File: src/rtl/instr_fetch_unit.sv
// Instruction fetch front end: owns the PC, fetches over a valid/ready channel, holds the instruction.
// Optional macro FETCH_JUMP_EN resolves the j instruction (opcode 2) inside fetch.
module instr_fetch_unit #(
    parameter logic [31:0] RESET_PC = 32'h0000_0000
) (
    input  logic        clk,
    input  logic        rst,
    output logic        imem_req_valid,
    input  logic        imem_req_ready,
    output logic [31:0] imem_req_addr,
    input  logic        imem_rsp_valid,
    input  logic [31:0] imem_rsp_data,
    output logic [31:0] instr,
    output logic [31:0] instr_pc,
    output logic [5:0]  opcode,
    output logic        instr_valid,
    input  logic        instr_ready,
    input  logic        branch,
    input  logic        zero,
    output logic [31:0] fetch_count
);

    typedef enum logic [1:0] {
        IDLE = 2'd0,
        REQ  = 2'd1,
        WAIT = 2'd2,
        HOLD = 2'd3
    } fetchState_t;

    fetchState_t state;
    fetchState_t nextState;

    logic [31:0] pc;
    logic [31:0] instrReg;
    logic [31:0] instrPcReg;
    logic [31:0] fetchCountReg;
    logic [31:0] pcPlus4;
    logic [31:0] branchOffset;
    logic [31:0] nextPc;
    logic        handshake;

    always_ff @(posedge clk) begin
        if (rst) begin
            state <= IDLE;
        end else begin
            state <= nextState;
        end
    end

    always_comb begin
        nextState = state;
        case (state)
            IDLE:    nextState = REQ;
            REQ:     if (imem_req_valid && imem_req_ready) nextState = WAIT;
            WAIT:    if (imem_rsp_valid) nextState = HOLD;
            HOLD:    if (instr_ready) nextState = REQ;
            default: nextState = IDLE;
        endcase
    end

    always_comb begin
        imem_req_valid = (state == REQ);
        instr_valid    = (state == HOLD);
    end

    assign handshake    = instr_valid && instr_ready;
    assign pcPlus4      = instrPcReg + 32'd4;
    assign branchOffset = {{14{instrReg[15]}}, instrReg[15:0], 2'b00};

    // Branch/zero only matter at the handshake; the held instruction is stable throughout HOLD.
    always_comb begin
        nextPc = pcPlus4;
`ifdef FETCH_JUMP_EN
        if (instrReg[31:26] == 6'd2) begin
            nextPc = {pcPlus4[31:28], instrReg[25:0], 2'b00};
        end else if (branch && zero) begin
            nextPc = pcPlus4 + branchOffset;
        end
`else
        if (branch && zero) begin
            nextPc = pcPlus4 + branchOffset;
        end
`endif
    end

    // pc only moves at the handshake, so the request address is stable for all of REQ.
    always_ff @(posedge clk) begin
        if (rst) begin
            pc            <= {RESET_PC[31:2], 2'b00};
            instrReg      <= 32'd0;
            instrPcReg    <= {RESET_PC[31:2], 2'b00};
            fetchCountReg <= 32'd0;
        end else begin
            if (state == WAIT && imem_rsp_valid) begin
                instrReg   <= imem_rsp_data;
                instrPcReg <= pc;
            end
            if (handshake) begin
                pc            <= {nextPc[31:2], 2'b00};
                fetchCountReg <= fetchCountReg + 32'd1;
            end
        end
    end

    assign imem_req_addr = pc;
    assign instr         = instrReg;
    assign instr_pc      = instrPcReg;
    assign opcode        = instrReg[31:26];
    assign fetch_count   = fetchCountReg;

endmodule

File: config.mk
export PLATFORM = ihp-sg13g2
export DESIGN_NAME = instr_fetch_unit
export DESIGN_NICKNAME = d
export VERILOG_FILES = /design/src/rtl/instr_fetch_unit.sv
export SDC_FILE = /design/constraint.sdc
export NUM_CORES = 1
export LEC_CHECK = 0
export ABC_AREA = 1
export BUFFER_PORTS_ARGS = -buffer_cell sg13g2_buf_2
export CAP_MARGIN = 20
export CORE_ASPECT_RATIO = 2
export CORE_MARGIN = 24
export CORE_UTILIZATION = 45
export CTS_BUF_LIST = sg13g2_buf_2 sg13g2_buf_4 sg13g2_buf_8
export CTS_CLUSTER_DIAMETER = 50
export DETAILED_ROUTE_END_ITERATION = 7
export PLACE_DENSITY = 0.76
export SETUP_SLACK_MARGIN = 0.15
export SLEW_MARGIN = 15
export SYNTH_ARGS = -nofsm -noshare
export SYNTH_HDL_FRONTEND = slang
export SYNTH_SLANG_ARGS = --single-unit
export TNS_END_PERCENT = 100
File: constraint.sdc
create_clock -name clk -period 3.85 [get_ports clk]
set_input_delay 0.1925 -clock clk [delete_from_list [all_inputs] [get_ports clk]]
set_output_delay 0.1925 -clock clk [all_outputs]
set_load 0.005 [all_outputs]
==> flow_metrics.env <==
export IMPL_outcome="finished with violations"
export IMPL_failed_checks="max-fanout violations"
export IMPL_fin_skew_ns=0.00730
export IMPL_grt_total_usage_pct=7.75
export IMPL_detailed_routing_wirelength_on_metal2_mm=15.4
export IMPL_regToRegEndpoint="fetch_count[31]"
export IMPL_via_count_of_the_first_global_routing_pass=6411
export IMPL_combPwrFrac_pct=16.1
export IMPL_layout_cell_share_with_drive_strength_beyond_1_pct=23.0
export IMPL_max_clock_path_buffers=3
export IMPL_setup_worst_path_class="flop to flop"
export IMPL_yosysTopAreaCellShare_pct=46.3
export IMPL_diodes=0
export IMPL_setup_worst_path_end_class="flop"
export IMPL_peakVddDrop_mv=3.79
export IMPL_worst_r2r_path_depth=52
export IMPL_fmaxAchievable_mhz=299
export IMPL_syn_inst=945
export IMPL_drv_cap=0
export IMPL_timing_final_max_slew_violations=0
export IMPL_die_height_um=291
export IMPL_timing_final_setup_violations=0
export IMPL_whs_endpoint="instr[28]"
export IMPL_critPathSlowestCell="sg13g2_dfrbpq_1"
export IMPL_tritoncts_clock_tree="done"
export IMPL_p_sw_share_pct=22.3
export IMPL_wire_per_inst_um=21.6
export IMPL_holdCritPathClass="input port to flop"
export IMPL_cts_root_buffer="sg13g2_buf_8"
export IMPL_synth_area_per_cell_um2=14.1
export IMPL_die_width_um=170
export IMPL_routed_via_count=6540
export IMPL_min_path_cells=3
export IMPL_wl_metal4_um=906
export IMPL_period_minus_slack_ns=3.34
export IMPL_static_leakage_power_nw=832
export IMPL_timing_critical_path_required_ns=4.02
export IMPL_pwr_share_seq_pct=50.4
export IMPL_worst_setup_slack_for_register_to_register_paths_ns=0.51
export IMPL_grt_remaining_overflow=0
export IMPL_synth_commonest_cells="sg13g2_a21oi_1, sg13g2_dfrbpq_1, sg13g2_inv_1"
export IMPL_placeableCoreArea_um2=28900
export IMPL_initial_core_util_pct=46.1
export IMPL_wl_mm=28.1
export IMPL_top_layer_used="Metal5"
export IMPL_synth_sequential_area_ratio_pct=46.3
export IMPL_synth_cell_types=31
export IMPL_row_count=63
export IMPL_powerDensity_nw_per_um2=242
export IMPL_final_hold_violation_count=0
export IMPL_dr_iter_0_viols=286
export IMPL_crit_share_post_route_pct=86.8
export IMPL_synth_most_common_cell="sg13g2_a21oi_1"
export IMPL_drv_fanout=1
export IMPL_design_portCount=175
export IMPL_dominantRegCellSynth="sg13g2_dfrbpq_1"
export IMPL_net_count_of_the_finished_layout=1341
export IMPL_tapcell_inserted=0
export IMPL_cts_inserted_buffers=49
export IMPL_tritoncts_num_sinks=126
export IMPL_ys_warnings_count=1
export IMPL_dpl_hpwl_mm=22.9
export IMPL_grt_pass1_wl_mm=43.5
export IMPL_drt_vias_per_instance=5.02
export IMPL_antenna_left=0
export IMPL_postCtsHoldBufs=0
export IMPL_insertion_delay_ns=0.30
export IMPL_gpl_final_weighted_congestion=0.532
export IMPL_hold_worst_slack_ns=0.0568
export IMPL_path_common_cell="sg13g2_nand2_2"
export IMPL_internal_power_mw=3.18
export IMPL_startpoint_type="flop"
export IMPL_clock_tree_htree_level_count=5
export IMPL_fin_total_pwr_mw=4.10
export IMPL_slew_headroom_pct=81.5
export IMPL_r2r_start="state[0]"
export IMPL_net_switching_power_uw=913
export IMPL_critPathMaxFanout=8
export IMPL_detail_route_first_pass_iterations=5
export IMPL_netlist_top_cells_area="sg13g2_dfrbpq_1, sg13g2_a21oi_1, sg13g2_o21ai_1"
export IMPL_post_synth_top_area_cell="sg13g2_dfrbpq_1"
export IMPL_setup_tns_final_ns=0
export IMPL_power_clock_fraction_pct=33.5
export IMPL_holdCritStartpoint="imem_rsp_data[28]"
export IMPL_metal3WireLength_mm=11.8
export IMPL_syn_cell_area_um2=13300
export IMPL_grt_antenna_before_repair=0
export IMPL_port_buffers=170
export IMPL_ys_seq_elements=126
export IMPL_worst_endpoint_data_arrival_time_ns=3.51
export IMPL_grt_max_degree=17
export IMPL_dieArea_um2=49500
export IMPL_cts_clk_slew_worst_paths_ns=0.02
export IMPL_tightest_slew_ns=0.465
export IMPL_grt_setup_unrepaired="false"
export IMPL_drc_errors=0
export IMPL_flow_area_growth_from_synthesis_pct=26.8
export IMPL_cpPeakStageDelay_ns=0.21
[registers in the layout (all words and copies together) (netlist names)]
name and count:
instr 32, fetch_count 32, instr_pc 30, state 2, imem_req_addr 30
[placed cells by master (no fill, tap or decap), drive strengths merged]
cell    instances
a21o            1
a21oi         133
a221oi          2
and2            4
buf           281
dfrbpq        126
inv           148
nand2         127
nand2b          9
nand3          19
nand3b          3
nand4           2
nor2          106
nor2b          24
nor3           35
o21ai          96
tiehi         126
tielo           4
xnor2          41
xor2           15
[worst max path at each step]
| stage | slack [ns] | endpoint | start | cells after the start |
|---|---|---|---|---|
| 2_1_floorplan | 0.81 | fetch_count[31] | state[0] | 52 |
| 3_3_place_gp | 0.57 | fetch_count[31] | instr_ready | 53 |
| 3_5_place_dp | 0.41 | fetch_count[31] | instr_ready | 53 |
| 4_1_cts | 0.41 | fetch_count[31] | state[0] | 52 |
| 5_1_grt | 0.16 | fetch_count[31] | state[0] | 52 |
| 6_report | 0.51 | fetch_count[31] | state[0] | 52 |
[worst max-delay path, delay by kind of cell (launching register included)]
kind            cells  cell delay, ns
compound gates      2            0.16
buf+inv            19            0.66
flops               1            0.21
simple gates       31            2.17
[area by class of cell]
type,instances,area (um^2)
fillers,1656,12000
multi-input cells,617,5720
inverters,146,913
flip-flops and latches,126,6170
tie cells,130,943
clock buffers,49,1160
clock inverters,2,10.9
repair buffers,232,1990
[through the flow]
stage | instances | worst slack [ns] | utilization [%] | cell area (um^2)
after global placement | 1248 | 0.573 | 54.3 | 15700
after global routing | 1302 | 0.159 | 58.5 | 16900
final | 1302 | 0.510 | 58.5 | 16900
after CTS | 1299 | 0.408 | 58.4 | 16900
after detailed placement | 1248 | 0.412 | 54.3 | 15700
after floorplan | 1073 | 0.812 | - | 14300
[cells by family after synthesis]
family                    Yosys count  synth area share [%]
DFF                               126                  46.3
buffers and inverters             200                  10.7
and+or+nand+nor                   329                  20.9
other                               2                 0.109
AOI/OAI and AO/OA                 232                  15.9
xor gates and xnor gates           56                  6.10
[power by group through the flow]
| stage | clock [mW] | combinational, mW | sequential [mW] |
|---|---|---|---|
| detailed placement | 0 | 0.661 | 2.08 |
| floorplan | 0 | 0.441 | 2.06 |
| finish | 1.37 | 0.659 | 2.07 |
| CTS | 1.40 | 0.664 | 2.07 |
| global route | 1.47 | 0.747 | 2.09 |
| global placement | 0 | 0.648 | 2.08 |
[routing by layer]
layer,up-vias,global-route usage (%)
Metal5,-,0
Metal3,154,11.5
Metal2,2714,20.3
Metal4,2,0.180
Metal1,3670,-
[repair_timing]
| action | 4_1_cts | 5_1_grt |
|---|---|---|
| setup buffers | 0 | 3 |
| setup endpoints to repair | 0 | 4 |
| resized for setup | 0 | 1 |
| hold endpoints to repair | 0 | 0 |
No activity file was read; power rests on OpenSTA's default activity.
